`config.mk`:
```
export PLATFORM = ihp-sg13g2
export DESIGN_NAME = fetch_sequencer
export DESIGN_NICKNAME = d
export VERILOG_FILES = /design/src/rtl/fetch_pkg.sv /design/src/rtl/fetch_skid.sv /design/src/rtl/fetch_sequencer.sv
export SDC_FILE = /design/constraint.sdc
export NUM_CORES = 1
export LEC_CHECK = 0
export BUFFER_PORTS_ARGS = -buffer_cell sg13g2_buf_2
export CORE_MARGIN = 20
export CORE_UTILIZATION = 29
export CTS_BUF_LIST = sg13g2_buf_8 sg13g2_buf_16
export CTS_CLUSTER_DIAMETER = 150
export DETAILED_ROUTE_END_ITERATION = 12
export SYNTH_ARGS = -nofsm -noshare
export SYNTH_HDL_FRONTEND = slang
export SYNTH_SLANG_ARGS = --single-unit
```
`constraint.sdc`:
```
create_clock -name clk -period 2.68 [get_ports clk]
set_input_delay 0.402 -clock clk [delete_from_list [all_inputs] [get_ports clk]]
set_output_delay 0.402 -clock clk [all_outputs]
set_load 0.03 [all_outputs]
```
`src/rtl/fetch_pkg.sv`:
```
// ----------------------------------------------------------------------------
// fetch_pkg
//   Shared definitions for the fetch sequencer:
//     - fetch_state_e : sequencer states (IDLE, FETCH, HOLD, DROP)
//     - PCSRC_*       : encodings of the Execute-stage redirect select
//     - NOP_INSTR     : canonical NOP (addi x0, x0, 0) used to flush IF/ID
//     - is_redirect() : true when a PCsrc value requests a control transfer
// ----------------------------------------------------------------------------
package fetch_pkg;

    typedef enum logic [1:0] {
        IDLE  = 2'd0,   // no request outstanding, about to issue one
        FETCH = 2'd1,   // request outstanding, response will be used
        HOLD  = 2'd2,   // response parked in the skid buffer, IF/ID stalled
        DROP  = 2'd3    // request outstanding, response will be discarded
    } fetch_state_e;

    localparam logic [1:0] PCSRC_PLUS4  = 2'b00;
    localparam logic [1:0] PCSRC_BRANCH = 2'b01;
    localparam logic [1:0] PCSRC_JALR   = 2'b10;

    localparam logic [31:0] NOP_INSTR = 32'h0000_0013;

    // 2'b11 is reserved and behaves like sequential fetch.
    function automatic logic is_redirect(input logic [1:0] pcsrc);
        return (pcsrc == PCSRC_BRANCH) || (pcsrc == PCSRC_JALR);
    endfunction

endpackage : fetch_pkg

```
`src/rtl/fetch_skid.sv`:
```
// ----------------------------------------------------------------------------
// fetch_skid
//   One-entry holding buffer for an instruction word that returned from
//   instruction memory while decode was stalled. The entry carries the word
//   and the address it was fetched from.
//
//   Ports
//     clk      in   clock
//     rst      in   synchronous active-high reset (empties the buffer)
//     load_i   in   capture {instr_i, pc_i}, mark entry valid
//     pop_i    in   entry consumed, mark empty
//     clear_i  in   discard the entry (wrong-path flush); wins over load/pop
//     instr_i  in   instruction word to capture
//     pc_i     in   fetch address of instr_i
//     valid_o  out  entry holds a word
//     instr_o  out  buffered instruction word
//     pc_o     out  buffered fetch address
// ----------------------------------------------------------------------------
module fetch_skid #(
    parameter int unsigned WIDTH = 32
) (
    input  logic             clk,
    input  logic             rst,
    input  logic             load_i,
    input  logic             pop_i,
    input  logic             clear_i,
    input  logic [WIDTH-1:0] instr_i,
    input  logic [WIDTH-1:0] pc_i,
    output logic             valid_o,
    output logic [WIDTH-1:0] instr_o,
    output logic [WIDTH-1:0] pc_o
);

    logic             valid_q, valid_d;
    logic [WIDTH-1:0] instr_q;
    logic [WIDTH-1:0] pc_q;

    always_comb begin
        // NOTE: the next-state value is defaulted before any condition so
        // every path assigns it and no latch is inferred.
        valid_d = valid_q;
        if (clear_i) begin
            valid_d = 1'b0;
        end else if (load_i) begin
            valid_d = 1'b1;
        end else if (pop_i) begin
            valid_d = 1'b0;
        end
    end

    // NOTE: flops are written with non-blocking assignments so every
    // register in the design samples its pre-edge inputs, independent of
    // block evaluation order.
    always_ff @(posedge clk) begin
        if (rst) begin
            valid_q <= 1'b0;
        end else begin
            valid_q <= valid_d;
        end
    end

    // NOTE: the payload is only ever read while valid_q is set, so it has no
    // reset and stays a plain enable register.
    always_ff @(posedge clk) begin
        if (load_i && !clear_i) begin
            instr_q <= instr_i;
            pc_q    <= pc_i;
        end
    end

    assign valid_o = valid_q;
    assign instr_o = instr_q;
    assign pc_o    = pc_q;

endmodule : fetch_skid

```
`src/rtl/fetch_sequencer.sv`:
```
// ----------------------------------------------------------------------------
// fetch_sequencer
//   Owns the fetch PC (PCF), drives a single-outstanding-request instruction
//   memory port, applies Execute-stage redirects and fills the IF/ID register.
//   Decode stalls are absorbed by a one-entry skid buffer; responses to
//   wrong-path requests are drained and discarded.
//
//   Parameters
//     WIDTH     datapath / address width
//     RESET_PC  PCF value after reset
//
//   Ports
//     clk          in   clock
//     rst          in   synchronous active-high reset
//     PCsrc        in   redirect select: 00 none, 01 PCE+ImmExtE,
//                       10 {ALUResultE[W-1:1],0}, 11 none
//     PCE          in   PC of the instruction in Execute
//     ImmExtE      in   sign-extended immediate in Execute
//     ALUResultE   in   ALU result in Execute (JALR target)
//     StallD       in   hazard unit: hold IF/ID
//     imem_req     out  fetch request
//     imem_addr    out  fetch address, stable while imem_req=1
//     imem_rvalid  in   response valid, ends the outstanding request
//     imem_rdata   in   instruction word
//     PCF          out  next PC to be fetched
//     InstrD       out  IF/ID instruction
//     PCD          out  IF/ID PC
//     PCPlus4D     out  IF/ID PC+4
//     ValidD       out  IF/ID holds a real instruction
// ----------------------------------------------------------------------------
module fetch_sequencer
    import fetch_pkg::*;
#(
    parameter int unsigned      WIDTH    = 32,
    parameter logic [WIDTH-1:0] RESET_PC = '0
) (
    input  logic             clk,
    input  logic             rst,
    input  logic [1:0]       PCsrc,
    input  logic [WIDTH-1:0] PCE,
    input  logic [WIDTH-1:0] ImmExtE,
    input  logic [WIDTH-1:0] ALUResultE,
    input  logic             StallD,
    output logic             imem_req,
    output logic [WIDTH-1:0] imem_addr,
    input  logic             imem_rvalid,
    input  logic [WIDTH-1:0] imem_rdata,
    output logic [WIDTH-1:0] PCF,
    output logic [WIDTH-1:0] InstrD,
    output logic [WIDTH-1:0] PCD,
    output logic [WIDTH-1:0] PCPlus4D,
    output logic             ValidD
);

    localparam logic [WIDTH-1:0] PC_STEP = WIDTH'(4);
    localparam logic [WIDTH-1:0] NOP_W   = WIDTH'(NOP_INSTR);

    // ------------------------------------------------------------------
    // State
    // ------------------------------------------------------------------
    fetch_state_e     state_q, state_d;
    logic [WIDTH-1:0] pcf_q, pcf_d;
    logic [WIDTH-1:0] addr_q, addr_d;

    logic [WIDTH-1:0] ifid_instr_q, ifid_instr_d;
    logic [WIDTH-1:0] ifid_pc_q, ifid_pc_d;
    logic [WIDTH-1:0] ifid_pc4_q, ifid_pc4_d;
    logic             ifid_valid_q, ifid_valid_d;

    logic             skid_load;
    logic             skid_pop;
    logic             skid_clear;
    logic             skid_valid;
    logic [WIDTH-1:0] skid_instr;
    logic [WIDTH-1:0] skid_pc;

    // ------------------------------------------------------------------
    // Redirect target mux (modulo 2^WIDTH; JALR only clears bit 0)
    // ------------------------------------------------------------------
    logic             redirect;
    logic [WIDTH-1:0] target;

    always_comb begin
        redirect = is_redirect(PCsrc);
        target   = pcf_q;
        case (PCsrc)
            PCSRC_BRANCH: target = PCE + ImmExtE;
            PCSRC_JALR:   target = {ALUResultE[WIDTH-1:1], 1'b0};
            default:      target = pcf_q;
        endcase
    end

    // ------------------------------------------------------------------
    // Skid buffer
    // ------------------------------------------------------------------
    fetch_skid #(
        .WIDTH (WIDTH)
    ) u_skid (
        .clk     (clk),
        .rst     (rst),
        .load_i  (skid_load),
        .pop_i   (skid_pop),
        .clear_i (skid_clear),
        .instr_i (imem_rdata),
        .pc_i    (addr_q),
        .valid_o (skid_valid),
        .instr_o (skid_instr),
        .pc_o    (skid_pc)
    );

    // ------------------------------------------------------------------
    // Next-state logic
    // ------------------------------------------------------------------
    always_comb begin
        state_d      = state_q;
        pcf_d        = pcf_q;
        addr_d       = addr_q;
        ifid_instr_d = ifid_instr_q;
        ifid_pc_d    = ifid_pc_q;
        ifid_pc4_d   = ifid_pc4_q;
        ifid_valid_d = ifid_valid_q;
        skid_load    = 1'b0;
        skid_pop     = 1'b0;
        skid_clear   = 1'b0;

        if (redirect) begin
            // Flush overrides any stall. PCD/PCPlus4D are left as they were;
            // ValidD=0 is what tells decode the slot is empty.
            ifid_instr_d = NOP_W;
            ifid_valid_d = 1'b0;
            skid_clear   = 1'b1;
            pcf_d        = target;
            if ((state_q == FETCH || state_q == DROP) && !imem_rvalid) begin
                // A request is still in flight on the old address: keep it
                // on the bus and wait to throw its response away.
                state_d = DROP;
            end else begin
                // Nothing in flight any more (including a DROP whose stale
                // response lands this very cycle): start on the new path.
                state_d = FETCH;
                addr_d  = target;
            end
        end else begin
            case (state_q)
                IDLE: begin
                    state_d = FETCH;
                    addr_d  = pcf_q;
                end

                FETCH: begin
                    if (imem_rvalid) begin
                        if (StallD && ifid_valid_q) begin
                            skid_load = 1'b1;
                            state_d   = HOLD;
                        end else begin
                            // PC+4 is taken from the address actually fetched.
                            ifid_instr_d = imem_rdata;
                            ifid_pc_d    = addr_q;
                            ifid_pc4_d   = addr_q + PC_STEP;
                            ifid_valid_d = 1'b1;
                            pcf_d        = pcf_q + PC_STEP;
                            addr_d       = addr_q + PC_STEP;
                        end
                    end
                end

                HOLD: begin
                    if (!skid_valid) begin
                        // Defensive: never strand the sequencer without a word.
                        state_d = FETCH;
                        addr_d  = pcf_q;
                    end else if (!StallD) begin
                        ifid_instr_d = skid_instr;
                        ifid_pc_d    = skid_pc;
                        ifid_pc4_d   = skid_pc + PC_STEP;
                        ifid_valid_d = 1'b1;
                        skid_pop     = 1'b1;
                        pcf_d        = pcf_q + PC_STEP;
                        addr_d       = pcf_q + PC_STEP;
                        state_d      = FETCH;
                    end
                end

                DROP: begin
                    // The stale word is dropped; PCF already holds the
                    // latest redirect target.
                    if (imem_rvalid) begin
                        addr_d  = pcf_q;
                        state_d = FETCH;
                    end
                end

                default: begin
                    state_d = IDLE;
                end
            endcase
        end
    end

    // ------------------------------------------------------------------
    // Registers
    // ------------------------------------------------------------------
    always_ff @(posedge clk) begin
        if (rst) begin
            state_q      <= IDLE;
            pcf_q        <= RESET_PC;
            addr_q       <= RESET_PC;
            ifid_instr_q <= NOP_W;
            ifid_pc_q    <= '0;
            ifid_pc4_q   <= '0;
            ifid_valid_q <= 1'b0;
        end else begin
            state_q      <= state_d;
            pcf_q        <= pcf_d;
            addr_q       <= addr_d;
            ifid_instr_q <= ifid_instr_d;
            ifid_pc_q    <= ifid_pc_d;
            ifid_pc4_q   <= ifid_pc4_d;
            ifid_valid_q <= ifid_valid_d;
        end
    end

    // ------------------------------------------------------------------
    // Outputs
    // ------------------------------------------------------------------
    assign imem_req  = (state_q == FETCH) || (state_q == DROP);
    assign imem_addr = addr_q;
    assign PCF       = pcf_q;
    assign InstrD    = ifid_instr_q;
    assign PCD       = ifid_pc_q;
    assign PCPlus4D  = ifid_pc4_q;
    assign ValidD    = ifid_valid_q;

endmodule : fetch_sequencer
```
`ihp-sg13g2_excerpts/config.mk`:
```
# From ihp-sg13g2/config.mk (excerpt)
# A value set with ?= is a default, which the design's own settings replace.
export DONT_USE_CELLS += \
sg13g2_lgcp_1 \
sg13g2_sighold \
sg13g2_slgcp_1 \
sg13g2_dfrbp_2
export MIN_ROUTING_LAYER    ?= Metal2
export MAX_ROUTING_LAYER    ?= Metal5
```
`ihp-sg13g2_excerpts/tech.lef`:
```
# From ihp-sg13g2/lef/sg13g2_tech.lef (excerpt)
LAYER Metal1
  TYPE ROUTING ;
  DIRECTION HORIZONTAL ;
  PITCH 0.42 ;
  WIDTH 0.16 ;
END Metal1
LAYER Metal2
  TYPE ROUTING ;
  DIRECTION VERTICAL ;
  PITCH 0.48 ;
  WIDTH 0.20 ;
END Metal2
LAYER Metal3
  TYPE ROUTING ;
  DIRECTION HORIZONTAL ;
  PITCH 0.42 ;
  WIDTH 0.20 ;
END Metal3
LAYER Metal4
  TYPE ROUTING ;
  DIRECTION VERTICAL ;
  PITCH 0.48 ;
  WIDTH 0.20 ;
END Metal4
LAYER Metal5
  TYPE ROUTING ;
  DIRECTION HORIZONTAL ;
  PITCH 0.42 ;
  WIDTH 0.20 ;
END Metal5
# From ihp-sg13g2/lef/sg13g2_stdcell.lef (excerpt)
SITE CoreSite
  CLASS CORE ;
  SIZE 0.48 BY 3.78 ;
END CoreSite
```
`ihp-sg13g2_excerpts/setRC.tcl`:
```
# From ihp-sg13g2/setRC.tcl (excerpt)
# kohm/um and pF/um, for estimates until the routed wires are extracted.
set_layer_rc -layer Metal2 -resistance 2.53519E-03 -capacitance 1.69121E-04
set_layer_rc -layer Metal3 -resistance 1.54329E-03 -capacitance 1.82832E-04
set_layer_rc -layer Metal4 -resistance 6.31424E-04 -capacitance 1.66454E-04
set_layer_rc -layer Metal5 -resistance 6.84051E-04 -capacitance 8.57431E-05
set_wire_rc -signal -resistance 2.07259E-03 -capacitance 1.73072E-04
set_wire_rc -clock -resistance 2.48603E-03 -capacitance 1.44812E-04
```
`ihp-sg13g2_excerpts/cells.lib`:
```
/* Excerpt of the cell library that the flow read, with its values unchanged. Cells: for some kinds
   of gate, the type with the most instances after synthesis of run 1. It also covers part of the
   worst setup path after synthesis of run 1. Some of that path's arcs have their delay table, with
   only the index points near the path's slews and loads. Of an arc's conditions, only those that
   set its delay on the path are kept. The other tables are samples, cut to their first index
   points. Other cells, attributes and tables are omitted. */
/* ihp-sg13g2/lib/sg13g2_stdcell_typ_1p20V_25C.lib */
library (sg13g2_stdcell_typ_1p20V_25C) {
  delay_model : table_lookup;
  capacitive_load_unit (1,pf);
  leakage_power_unit : "1pW";
  time_unit : "1ns";
  voltage_unit : "1V";
  nom_temperature : 25;
  nom_voltage : 1.2;
  operating_conditions (sg13g2_stdcell_typ_1p20V_25C) {
    process : 1;
    temperature : 25;
    voltage : 1.2;
  }
  lu_table_template (TIMING_DELAY_7x7ds1) {
    variable_1 : input_net_transition;
    variable_2 : total_output_net_capacitance;
  }
  power_lut_template (passive_POWER_7x1ds1) {
    variable_1 : input_transition_time;
  }
  cell (sg13g2_a21oi_1) {
    area : 9.072;
    cell_leakage_power : 114.477;
    pin (Y) {
      direction : "output";
      function : "!((A1*A2)+B1)";
    }
    pin (A1) {
      direction : "input";
      capacitance : 0.00301392;
      rise_capacitance : 0.00298592;
      fall_capacitance : 0.00304192;
    }
    pin (A2) {
      direction : "input";
      capacitance : 0.00304949;
      rise_capacitance : 0.00309582;
      fall_capacitance : 0.00300316;
    }
    pin (B1) {
      direction : "input";
      capacitance : 0.00287829;
      rise_capacitance : 0.0029488;
      fall_capacitance : 0.00280779;
    }
  }
  cell (sg13g2_a221oi_1) {
    area : 14.5152;
    pin (Y) {
      direction : "output";
      function : "!((A1*A2)+(B1*B2)+C1)";
      timing () {
        related_pin : "C1";
        timing_sense : negative_unate;
        timing_type : combinational;
        when : "(!A1 * !A2 * B1 * !B2)";
        cell_rise (TIMING_DELAY_7x7ds1) {
          index_1 ("0.0186, 0.0966");
          index_2 ("0.001, 0.0234, 0.039");
          values ( \
            "0.0608354, 0.227885, 0.341697", \
            "0.0892334, 0.26018, 0.37449" \
          );
        }
      }
    }
    pin (A1) {
      direction : "input";
      capacitance : 0.00296655;
      rise_capacitance : 0.00294125;
      fall_capacitance : 0.00299185;
    }
    pin (A2) {
      direction : "input";
      capacitance : 0.00300247;
      rise_capacitance : 0.00305076;
      fall_capacitance : 0.00295419;
    }
    pin (B1) {
      direction : "input";
      capacitance : 0.00292453;
      rise_capacitance : 0.00291621;
      fall_capacitance : 0.00293285;
    }
    pin (B2) {
      direction : "input";
      capacitance : 0.00302059;
      rise_capacitance : 0.00308525;
      fall_capacitance : 0.00295594;
    }
    pin (C1) {
      direction : "input";
      capacitance : 0.0028559;
      rise_capacitance : 0.00293337;
      fall_capacitance : 0.00277843;
    }
  }
  cell (sg13g2_and2_1) {
    area : 9.072;
    pin (X) {
      direction : "output";
      function : "(A*B)";
      timing () {
        related_pin : "A";
        timing_sense : positive_unate;
        timing_type : combinational;
        cell_fall (TIMING_DELAY_7x7ds1) {
          index_1 ("0.0186, 0.0966");
          index_2 ("0.001, 0.0234, 0.039");
          values ( \
            "0.0563805, 0.112298, 0.147222", \
            "0.0899375, 0.147249, 0.182314" \
          );
        }
      }
    }
    pin (A) {
      direction : "input";
      capacitance : 0.00254256;
      rise_capacitance : 0.00254437;
      fall_capacitance : 0.00254074;
    }
    pin (B) {
      direction : "input";
      capacitance : 0.00253612;
      rise_capacitance : 0.0025895;
      fall_capacitance : 0.00248274;
    }
  }
  cell (sg13g2_buf_1) {
    area : 7.2576;
    cell_leakage_power : 110.317;
    pin (X) {
      direction : "output";
      function : "A";
    }
    pin (A) {
      direction : "input";
      capacitance : 0.00226339;
      rise_capacitance : 0.00229273;
      fall_capacitance : 0.00223405;
    }
  }
  cell (sg13g2_buf_4) {
    area : 14.5152;
    pin (X) {
      direction : "output";
      function : "A";
      timing () {
        related_pin : "A";
        timing_sense : positive_unate;
        timing_type : combinational;
        cell_fall (TIMING_DELAY_7x7ds1) {
          index_1 ("0.0186, 0.0966, 0.174");
          index_2 ("0.001, 0.0936");
          values ( \
            "0.0624446, 0.126646", \
            "0.0998451, 0.165055", \
            "0.124525, 0.191821" \
          );
        }
      }
    }
    pin (A) {
      direction : "input";
      capacitance : 0.00370215;
      rise_capacitance : 0.0038592;
      fall_capacitance : 0.00354511;
    }
  }
  cell (sg13g2_dfrbpq_1) {
    area : 48.9888;
    cell_leakage_power : 510.516;
    pin (Q) {
      direction : "output";
      function : "IQ";
    }
    pin (CLK) {
      direction : "input";
      capacitance : 0.00276968;
      rise_capacitance : 0.00296935;
      fall_capacitance : 0.00253673;
      internal_power () {
        rise_power (passive_POWER_7x1ds1) {
          index_1 ("0.0186, 0.0966, 0.174");
          values ( \
            "0.0110468, 0.0106605, 0.0106869" \
          );
        }
      }
    }
    pin (D) {
      direction : "input";
      capacitance : 0.00141962;
      rise_capacitance : 0.00140953;
      fall_capacitance : 0.00142972;
    }
    pin (RESET_B) {
      direction : "input";
      capacitance : 0.00508666;
      rise_capacitance : 0.00509659;
      fall_capacitance : 0.00507838;
    }
    ff (IQ,IQN) {
      clear : "RESET_B'";
      clocked_on : "CLK";
      next_state : "D";
    }
  }
  cell (sg13g2_nand2_1) {
    area : 7.2576;
    cell_leakage_power : 81.2456;
    pin (Y) {
      direction : "output";
      function : "!(A*B)";
    }
    pin (A) {
      direction : "input";
      capacitance : 0.00288593;
      rise_capacitance : 0.00292764;
      fall_capacitance : 0.00284422;
    }
    pin (B) {
      direction : "input";
      capacitance : 0.00297812;
      rise_capacitance : 0.00309603;
      fall_capacitance : 0.0028602;
    }
  }
  cell (sg13g2_nor4_1) {
    area : 10.8864;
    pin (Y) {
      direction : "output";
      function : "!(A+B+C+D)";
      timing () {
        related_pin : "C";
        timing_sense : negative_unate;
        timing_type : combinational;
        cell_rise (TIMING_DELAY_7x7ds1) {
          index_1 ("0.0186, 0.0966");
          index_2 ("0.001, 0.0234");
          values ( \
            "0.0976314, 0.364548", \
            "0.121566, 0.390387" \
          );
        }
      }
    }
    pin (A) {
      direction : "input";
      capacitance : 0.00298675;
      rise_capacitance : 0.0029524;
      fall_capacitance : 0.00302109;
    }
    pin (B) {
      direction : "input";
      capacitance : 0.003003;
      rise_capacitance : 0.00299387;
      fall_capacitance : 0.00301212;
    }
    pin (C) {
      direction : "input";
      capacitance : 0.00297233;
      rise_capacitance : 0.00298617;
      fall_capacitance : 0.00295848;
    }
    pin (D) {
      direction : "input";
      capacitance : 0.00283259;
      rise_capacitance : 0.00292446;
      fall_capacitance : 0.00274073;
    }
  }
  cell (sg13g2_o21ai_1) {
    area : 9.072;
    cell_leakage_power : 126.64;
    pin (Y) {
      direction : "output";
      function : "!((A1+A2)*B1)";
      timing () {
        related_pin : "A1";
        timing_sense : negative_unate;
        timing_type : combinational;
        cell_rise (TIMING_DELAY_7x7ds1) {
          index_1 ("0.0186, 0.0966");
          index_2 ("0.001, 0.0234");
          values ( \
            "0.0668415, 0.223627", \
            "0.0953483, 0.256032" \
          );
        }
      }
    }
    pin (A1) {
      direction : "input";
      capacitance : 0.00337155;
      rise_capacitance : 0.00346418;
      fall_capacitance : 0.00327892;
    }
    pin (A2) {
      direction : "input";
      capacitance : 0.0033406;
      rise_capacitance : 0.00352754;
      fall_capacitance : 0.00315366;
    }
    pin (B1) {
      direction : "input";
      capacitance : 0.00320963;
      rise_capacitance : 0.00329962;
      fall_capacitance : 0.00311964;
    }
  }
}
```
== Word level (Yosys, flattened, before mapping) ==
Cells that the tools add are included.

* Logic and storage cells: 101
* ROM bits: 0
* Bits of input ports: 134
* Bits in latches: 0
* Register bits after elaboration: 228
* Memory bits (writable): 0
* Memories kept: 0
* Output and inout bits: 162

* Shifts and indexed selects: 0
* Order comparisons: 0
* Bitwise operators: 1
* Reduce and logical (&&, ||, !) cells: 18
* $add $sub $neg: 4
* Multiplexer cells: 51
* Equal/unequal tests: 17
* Multipliers: 0
* Divide/modulo/power cells: 0

{| class="wikitable"
|+ Operators by type and width
! cell !! number
|-
| two-way mux 32 bit || 21
|-
| one-hot mux 32 bit (2 select lines) || 5
|-
| one-hot mux 32 bit (4 select lines) || 1
|-
| adder 32 x 3 -> 32 bit, second input constant || 3
|-
| adder 32 bit || 1
|-
| two-way mux 1 bit || 15
|-
| inequality test 3 bit, second input constant || 5
|-
| AND reduction 5 bit || 3
|-
| two-way mux 2 bit || 7
|-
| inequality test 2 bit, second input constant || 4
|-
| one-hot mux 2 bit (4 select lines) || 1
|-
| == test 2 bit, second input constant || 3
|-
| AND reduction 6 bit || 1
|-
| == test 2 x 1 -> 1 bit, second input constant || 2
|-
| inequality test 4 bit, second input constant || 1
|-
| AND reduction 4 bit || 1
|-
| nonzero test 2 bit || 2
|-
| OR reduction 2 bit || 2
|-
| logical AND 1 bit || 3
|-
| inequality test 3 x 2 -> 1 bit, second input constant || 1
|-
| nonzero test 3 bit || 1
|-
| zero test 1 bit || 2
|-
| zero test 2 bit || 1
|-
| logical OR 1 bit || 2
|-
| other kinds (3) || 3
|}

== Depth between registers and ports, before layout ==
Gate-level depths: netlist of run 1.

* Depth after elaboration: 6
* Depth in mapped cells: 17

== Hierarchy ==
Synthesis of run 1 repeated with hierarchy kept, for this count alone.

* Cell total of the unflattened synthesis: 1973
* Area, all modules: 27762.3 µm²

{| class="wikitable"
|+ Modules (own cells, without submodules)
! module !! area an instance (µm²) !! cells each !! seq. area each (µm²) !! instances
|-
| fetch_sequencer || 23068.4 || 1831 || 7887.2 || 1
|-
| fetch_skid || 4693.9 || 142 || 3184.3 || 1
|}

== Worst setup path after synthesis of run 1 ==
No wires, ideal clock.

* Path type: input port to flip-flop
* Start: input port PCE[6]
* End: register pcf_q[25], in the netlist PCF[25]
* Stages: 14
* Required time: 2.542 ns
* Arrival time: 2.065 ns
* Setup time: 0.138 ns
* Buffers on the path: 3
* Path slack: 0.477 ns
* Cell sequence: buf_4 > or2_2 > and2_1 > nor4_1 > a221oi_1 > buf_2 > o21ai_1 > buf_4 > a21o_1 > a21oi_1 > a221oi_1 > mux2_1 > a21o_1 > a221oi_1

* Cells in the longest elaborated chain, start to end: 3

{| class="wikitable"
|+ Ends and longest elaborated chain
! what !! line !! RTL
|-
| start, declared || fetch_sequencer.sv:40 || <nowiki>input logic [WIDTH-1:0] PCE,</nowiki>
|-
| adder 32 bit || fetch_sequencer.sv:87 || <nowiki>PCSRC_BRANCH: target = PCE + ImmExtE;</nowiki>
|-
| one-hot mux 32 bit (2 select lines) || fetch_sequencer.sv:86 || <nowiki>case (PCsrc)</nowiki>
|-
| two-way mux 32 bit || fetch_sequencer.sv:126 || <nowiki>if (redirect) begin</nowiki>
|-
| end signal, assigned || fetch_sequencer.sv:214 || <nowiki>pcf_q <= pcf_d;</nowiki>
|-
| end, declared || fetch_sequencer.sv:62 || <nowiki>logic [WIDTH-1:0] pcf_q, pcf_d;</nowiki>
|}

Every way passes these cells.
A chain may end at the register's enable or synchronous reset.

== Worst setup path after layout of run 1 ==
* Start: register addr_q[3], in the netlist imem_addr[3]
* End: register addr_q[17], in the netlist imem_addr[17]

* Cells in the longest elaborated chain, start to end: 5

{| class="wikitable"
|+ Ends and longest elaborated chain
! what !! line !! RTL
|-
| start, declared || fetch_sequencer.sv:63 || <nowiki>logic [WIDTH-1:0] addr_q, addr_d;</nowiki>
|-
| start signal, assigned || fetch_sequencer.sv:215 || <nowiki>addr_q <= addr_d;</nowiki>
|-
| adder 32 x 3 -> 32 bit || fetch_sequencer.sv:162 || <nowiki>addr_d = addr_q + PC_STEP;</nowiki>
|-
| two-way mux 32 bit || fetch_sequencer.sv:152 || <nowiki>if (StallD && ifid_valid_q) begin</nowiki>
|-
| two-way mux 32 bit || fetch_sequencer.sv:151 || <nowiki>if (imem_rvalid) begin</nowiki>
|-
| one-hot mux 32 bit (4 select lines) || fetch_sequencer.sv:144 || <nowiki>case (state_q)</nowiki>
|-
| two-way mux 32 bit || fetch_sequencer.sv:126 ||
|}

Every way passes these cells. The select of a mux whose other input is x is not followed.

== Use of the excerpt's cells after synthesis of run 1 ==
{| class="wikitable"
|+ Instances and area
! cell !! number !! area of all instances (µm²)
|-
| nand2_1 || 303 || 2199.1
|-
| a21oi_1 || 237 || 2150.1
|-
| dfrbpq_1 || 226 || 11071.5
|-
| buf_1 || 203 || 1473.3
|-
| o21ai_1 || 182 || 1651.1
|-
| a221oi_1 || 45 || 653.2
|-
| and2_1 || 32 || 290.3
|-
| buf_4 || 28 || 406.4
|-
| nor4_1 || 20 || 217.7
|-
| other types (28) || 750 || 7965.2
|-
| total || 2026 || 28077.8
|}

== Slew, load and delay along the worst setup path after synthesis of run 1 ==
No wires, ideal clock.

* Path type: input port to flip-flop
* Input arrival: 0.4020 ns

{| class="wikitable"
|+ Arcs
! cell !! arc !! edge in and out !! slew at the input (ns) !! load capacitance (pF) !! arc delay (ns) !! output arrival (ns)
|-
| buf_4 || A to X || fall to fall || 0.0000 || 0.0172 || 0.0647 || 0.4667
|-
| or2_2 || A to X || fall to fall || 0.0276 || 0.0050 || 0.1310 || 0.5976
|-
| and2_1 || A to X || fall to fall || 0.0361 || 0.0060 || 0.0764 || 0.6740
|-
| nor4_1 || C to Y || fall to rise || 0.0300 || 0.0062 || 0.1631 || 0.8372
|-
| a221oi_1 || A2 to Y || rise to fall || 0.1655 || 0.0026 || 0.1174 || 0.9546
|-
| buf_2 || A to X || fall to fall || 0.0800 || 0.0151 || 0.1088 || 1.0634
|-
| o21ai_1 || A1 to Y || fall to rise || 0.0378 || 0.0039 || 0.0940 || 1.1574
|-
| buf_4 || A to X || rise to rise || 0.0827 || 0.0146 || 0.1164 || 1.2738
|-
| a21o_1 || A2 to X || rise to rise || 0.0346 || 0.0062 || 0.1078 || 1.3817
|-
| a21oi_1 || A2 to Y || rise to fall || 0.0418 || 0.0110 || 0.0957 || 1.4774
|-
| a221oi_1 || B2 to Y || fall to rise || 0.0842 || 0.0081 || 0.1953 || 1.6727
|-
| mux2_1 || S to X || rise to fall || 0.1714 || 0.0087 || 0.2153 || 1.8880
|-
| a21o_1 || A1 to X || fall to fall || 0.0518 || 0.0028 || 0.1098 || 1.9978
|-
| a221oi_1 || C1 to Y || fall to rise || 0.0272 || 0.0014 || 0.0670 || 2.0649
|}

* Arrival time: 2.0649 ns
* Required time: 2.5417 ns
* Path slack: 0.4769 ns

==> impl_metrics.yaml, run 1 <==
detailed_routing:
  drt.antenna.violating_nets: 0
  wl_metal3_mm: 44.3
  post_drt_wl_per_cell_um: 30.1
  wl_metal4_um: 711
  wl_metal2_mm: 29.6
  drt_iter0_markers: 559
  vias: 14100
  drc: 0
  wirelength_mm: 74.7
  first_pass_iters: 5
  viasPerCell: 5.69
yosys:
  synthTopCellsByArea: "dfrbpq_1 (39%), nand2_1 (7.8%), a21oi_1 (7.7%)"
  syn_area_per_cell_um2: 13.9
  synthFlopType: "dfrbpq_1"
  synthDistinctLibCells: 37
  ys_ff_latch: 226
  seq_area_frac_synth: 0.394
  yosys_warnings: 1
  synth_top_area_share: 0.394
  synth_top_area_cell: "dfrbpq_1"
  synth.most_common_cell: "nand2_1"
  yosys-top-cells-count: "nand2_1 (303), a21oi_1 (237), dfrbpq_1 (226)"
  netlist_instances: 2026
  synth_area_um2: 28100
timing:
  fin_crit_ns: 2.41
  slew_violations: 0
  setup_tns_ns: 0
  max_clock_freq_mhz: 415
  fin_skew_ns: 0.00910
  fin_crit_sh: 0.900
  drv_fanout: 0
  tightest_slew_ns: 0.511
  grt_setup_unrepaired: "no"
  finalSetupViolations: 0
  slew_headroom: 0.796
  hold_viol: 0
finish:
  layout-drive-gt1-share: 0.145
  syn_to_final_growth_pct: 17.9
  fillCellCount: 6293
  num_antenna_cells: 0
  finalNonFillerCells: 2481
  final_util: 0.348
  fin_nets: 2613
floorplan:
  row_count: 81
  die_area_um2: 123000
  die_w_um: 351
  die_y_um: 351
  initial_core_util: 0.295
  nWellTaps: 0
  io_pins: 296
  coreArea_um2: 95100
cts:
  cts_resized: 0
  htree_levels: 3
  clk_path_buf_depth: 3
  cts_tree: "done"
  clkLatencyLatePin_ns: 0.26
  cts.sinks: 226
  cts_root_buffer: "buf_16"
  cts.clk_slew.worst_paths_ns: 0.02
  cts_buffers: 38
  post_cts.repair.setup_buffers: 0
  postCtsHoldBufs: 0
pwr:
  max-vdd-ir-drop_mv: 24.6
  p_leak_nw: 4010
  p_per_area_nw_per_um2: 291
  clockPowerShare: 0.353
  pwr-share-seq: 0.517
  netSwitchingFraction: 0.215
  switchingPower_w: 0.00207
  pwr-share-comb: 0.130
  p_int_w: 0.00755
worst_hold_path:
  hold_class: "flop to flop"
critical_path:
  cp.required_ns: 2.81
  arrival_ns: 2.54
  worst-setup-path-type: "flop to flop"
  cp-start-kind: "flop"
  critPathCaptureType: "flop"
  path_max_fanout: 8
placed_design:
  numPortBuffers: 294
  place.gp.congestion: 0.562
  dpl.hpwl_mm: 62.3
  dp_cells: 2439
global_routing:
  grt_pass1_vias: 15000
  grt_start_max_net_pins: 9
  overflow: 0
  track_usage: 0.0774
  antenna_found_initial: 0
  grt_pass1_wl_mm: 109
status:
  status: "finished, final reports clean"
job:
  cap_violations: 0
[routing by layer]
metal | global-route usage | share of wire
Metal4 | 0 | 0.0095
Metal2 | 0.139 | 0.40
Metal5 | 0 | 0.00016
Metal3 | 0.166 | 0.59
[cell families (layout without fill, tap and decap cells)]
logic type	Yosys count	after routing	synth area share
compound gates	539	539	0.189
xor+xnor	116	116	0.0600
mux	54	54	0.0349
flops	226	226	0.394
other cells	1	226	0.000258
buf+inv	355	585	0.103
simple gates	735	735	0.218
[registers in the layout, indices dropped and copies added, names as in the netlist]
register / flops
ValidD: 1
u_skid.instr_o: 32
imem_addr: 32
u_skid.pc_o: 32
u_skid.valid_o: 1
PCF: 32
PCPlus4D: 30
InstrD: 32
state_q: 2
PCD: 32
[area by class of cell]
| class | count | area, um^2 | share of cell area |
|---|---|---|---|
| clock buffer | 42 | 1910 | 0.0576 |
| sequential | 226 | 11100 | 0.334 |
| tie | 226 | 1640 | 0.0496 |
| multi-input combinational | 1444 | 14100 | 0.426 |
| inverter | 70 | 381 | 0.0115 |
| timing repair buffer | 473 | 4000 | 0.121 |
[stage by stage]
| stage | worst slack, ns | total power [W] | hold slack [ns] | area, um^2 |
|---|---|---|---|---|
| CTS | 0.289 | 0.00966 | 0.295 | 33100 |
| finish | 0.269 | 0.00962 | 0.292 | 33100 |
| global placement | 0.166 | 0.00625 | 0.281 | 31200 |
| detailed placement | 0.0921 | 0.00626 | 0.287 | 31200 |
| global route | 0.0122 | 0.00994 | 0.302 | 33100 |
| floorplan | 0.477 | 0.00584 | 0.282 | 29700 |
[power groups by stage]
stage               registers [W]  clock network, W  logic, W
detailed placement        0.00501                 0   0.00125
global placement          0.00501                 0   0.00124
finish                    0.00497           0.00340   0.00125
floorplan                 0.00502                 0  0.000818
CTS                       0.00497           0.00343   0.00125
global route              0.00500           0.00355   0.00140
[placed cells by master, fill, tap and decap left out, types with 54 or more instances in the layout]
cell type    n
a21oi_1    237
buf_1      169
buf_2      302
dfrbpq_1   226
inv_1       70
mux2_1      54
nand2_1    303
nor2_1     174
o21ai_1    182
tiehi      226
xnor2_1     77
[worst max-delay path, cell delays in order (launching register included)]
cell and delay, ns:
dfrbpq_1 0.30, nand4_1 0.31, nor4_2 0.31, and2_1 0.20, nand4_1 0.23, nor3_2 0.14, nand2_1 0.09, xnor2_1 0.19
a221oi_1 0.19, nor2_1 0.06, a221oi_1 0.16, a21oi_1 0.11
[worst paths after layout]
| kind | from | end | slack [ns] | depth (start not counted) |
|---|---|---|---|---|
| max | imem_addr[3]$_SDFFE_PP0P_ | imem_addr[17]$_SDFFE_PP0P_ | 0.27 | 11 |
| min | PCPlus4D[11]$_SDFFE_PP0P_ | PCPlus4D[11]$_SDFFE_PP0P_ | 0.29 | 2 |
| max reg2reg | imem_addr[3]$_SDFFE_PP0P_ | imem_addr[17]$_SDFFE_PP0P_ | 0.27 | 11 |
| min reg2reg | PCPlus4D[11]$_SDFFE_PP0P_ | PCPlus4D[11]$_SDFFE_PP0P_ | 0.29 | 2 |
Note: power is estimated with default switching activity, not from simulation.
==> run 2: changes to the inputs <==
- CTS_CLUSTER_DIAMETER: 150 -> 30
- RECOVER_POWER: unset -> 25
==> run 2 against run 1 <==
  * The run now ends with fanout limit unresolved
  * Highest routed layer unchanged
  * Critical path depth stayed put
  * First-iteration DRC count is 16% higher
  * Clock-buffer cell count rose by 64
  * Design area rose by 8.5%
  * Sequential cell count unchanged
  * Clock skew fell by 0.0017 ns
  * Maximum frequency is 0.97% higher
  * Sequential share of layout area down 2.6 points
  * Global-route usage grew 0.18 points
==> impl_metrics.yaml, run 2 (synthesized netlist as in run 1, its figures left out) <==
cts:
  cts_tree: "done"
  cts_root_buffer: "buf_16"
  htree_levels: 4
  post_cts.repair.setup_buffers: 0
  cts.sinks: 226
  clk_path_buf_depth: 3
  cts.clk_slew.worst_paths_ns: 0.02
  cts_buffers: 90
  clkLatencyLatePin_ns: 0.32
  postCtsHoldBufs: 0
  cts_resized: 0
global_routing:
  overflow: 0
  grt_pass1_wl_mm: 111
  track_usage: 0.0792
  grt_start_max_net_pins: 17
  grt_pass1_vias: 15300
  antenna_found_initial: 0
critical_path:
  path_max_fanout: 8
  cpMostUsedCell: "a21oi_1"
  cp.required_ns: 2.87
  cp-start-kind: "flop"
  arrival_ns: 2.57
  worst-setup-path-type: "flop to flop"
  critPathCaptureType: "flop"
  crit_path_cell_trace: "nand4_1 > nor4_2 > nand4_1 > nor3_1 > xnor2_1 > nand3b_1 > o21ai_1 > a21oi_1 > o21ai_1 > a21oi_1 > a21oi_1"
  slowest_stage: "nand4_1"
  slowest_delay_ns: 0.31
placed_design:
  dp_cells: 2439
  dpl.hpwl_mm: 62.3
  numPortBuffers: 294
  place.gp.congestion: 0.562
timing:
  hold_viol: 0
  setup_tns_ns: 0
  max_clock_freq_mhz: 419
  drv_fanout: 1
  tightest_slew_ns: 0.520
  slew_violations: 0
  slew_headroom: 0.793
  fin_skew_ns: 0.00744
  fin_crit_sh: 0.891
  grt_setup_unrepaired: "no"
  finalSetupViolations: 0
  holdWs_ns: 0.270
  fin_crit_ns: 2.39
status:
  violations: "fanout limit"
  status: "finished, violations left"
pwr:
  p_per_area_nw_per_um2: 378
  max-vdd-ir-drop_mv: 6.46
  p_leak_nw: 3900
worst_hold_path:
  hold_class: "input port to flop"
floorplan:
  nWellTaps: 0
  initial_core_util: 0.295
  row_count: 81
  die_y_um: 351
  die_area_um2: 123000
  io_pins: 296
  coreArea_um2: 95100
  die_w_um: 351
finish:
  final_common_cell: "nand2_1"
  seqCellArea_um2: 11100
  fillCellCount: 6131
  finalNonFillerCells: 2588
  num_antenna_cells: 0
  layout-drive-gt1-share: 0.132
  multi_input_area_um2: 14100
  fin_nets: 2665
  syn_to_final_growth_pct: 27.9
  layout_common_cells: "nand2_1 (303), buf_1 (266), a21oi_1 (237)"
detailed_routing:
  wirelength_mm: 75.8
  vias: 14400
  drt_iter0_markers: 651
  first_pass_iters: 5
  drt.antenna.violating_nets: 0
  post_drt_wl_per_cell_um: 29.3
  viasPerCell: 5.57
  drc: 0
job:
  cap_violations: 0
## run 2: changes by cell type in the layout (fill, tap and decap cells not counted), sizes merged
cell,change
inv,+43
buf,+64
## run 2: final timing paths
kind	cells past startpoint	startpoint	slack [ns]	endpoint
setup / recovery	11	imem_addr[3]$_SDFFE_PP0P_	0.29	imem_addr[30]$_SDFFE_PP0P_
hold / removal	2	rst	0.27	PCF[1]$_SDFFE_PP0P_
setup reg to reg	11	imem_addr[3]$_SDFFE_PP0P_	0.29	imem_addr[30]$_SDFFE_PP0P_
hold reg to reg	2	PCPlus4D[9]$_SDFFE_PP0P_	0.29	PCPlus4D[9]$_SDFFE_PP0P_
## run 2: metal layers
| layer | GRT usage | routed length, um | vias to the layer above |
|---|---|---|---|
| Metal1 | - | - | 7830 |
| Metal3 | 0.166 | 44000 | 180 |
| Metal4 | 0.0000686 | 937 | 7 |
| Metal2 | 0.147 | 30800 | 6392 |
| Metal5 | 0 | 55 | - |
## run 2: worst max-delay path: cells and delay by family (launching register included)
kind                      cells  cell delay (ns)
DFF                           1             0.29
AOI/OAI and AO/OA             5             0.46
xor gates and xnor gates      1             0.30
and+or+nand+nor               5             1.21
## run 2: area by class of cell
cell class / instances / area share
Clock buffer: 106 / 0.128
Clock inverter: 43 / 0.00753
Inverter: 70 / 0.0106
Multi-Input combinational cell: 1444 / 0.393
Sequential cell: 226 / 0.308
Tie cell: 226 / 0.0457
Timing Repair Buffer: 473 / 0.106
## run 2: power breakdown
part	internal, W	total, W	switching, W
Sequential	0.00484	0.00498	0.000144
Clock	0.00554	0.00734	0.00180
Combinational	0.000432	0.00125	0.000816
Total	0.0108	0.0136	0.00276
## run 2: metrics by stage
stage	cell area (um^2)	worst slack, ns	util	power (W)
after floorplan	29700	0.477	-	0.00584
after global placement	31200	0.166	0.328	0.00625
after detailed placement	31200	0.0921	0.328	0.00626
after CTS	36100	0.291	0.379	0.0136
after global routing	35900	0.0106	0.378	0.0140
final	35900	0.292	0.378	0.0136
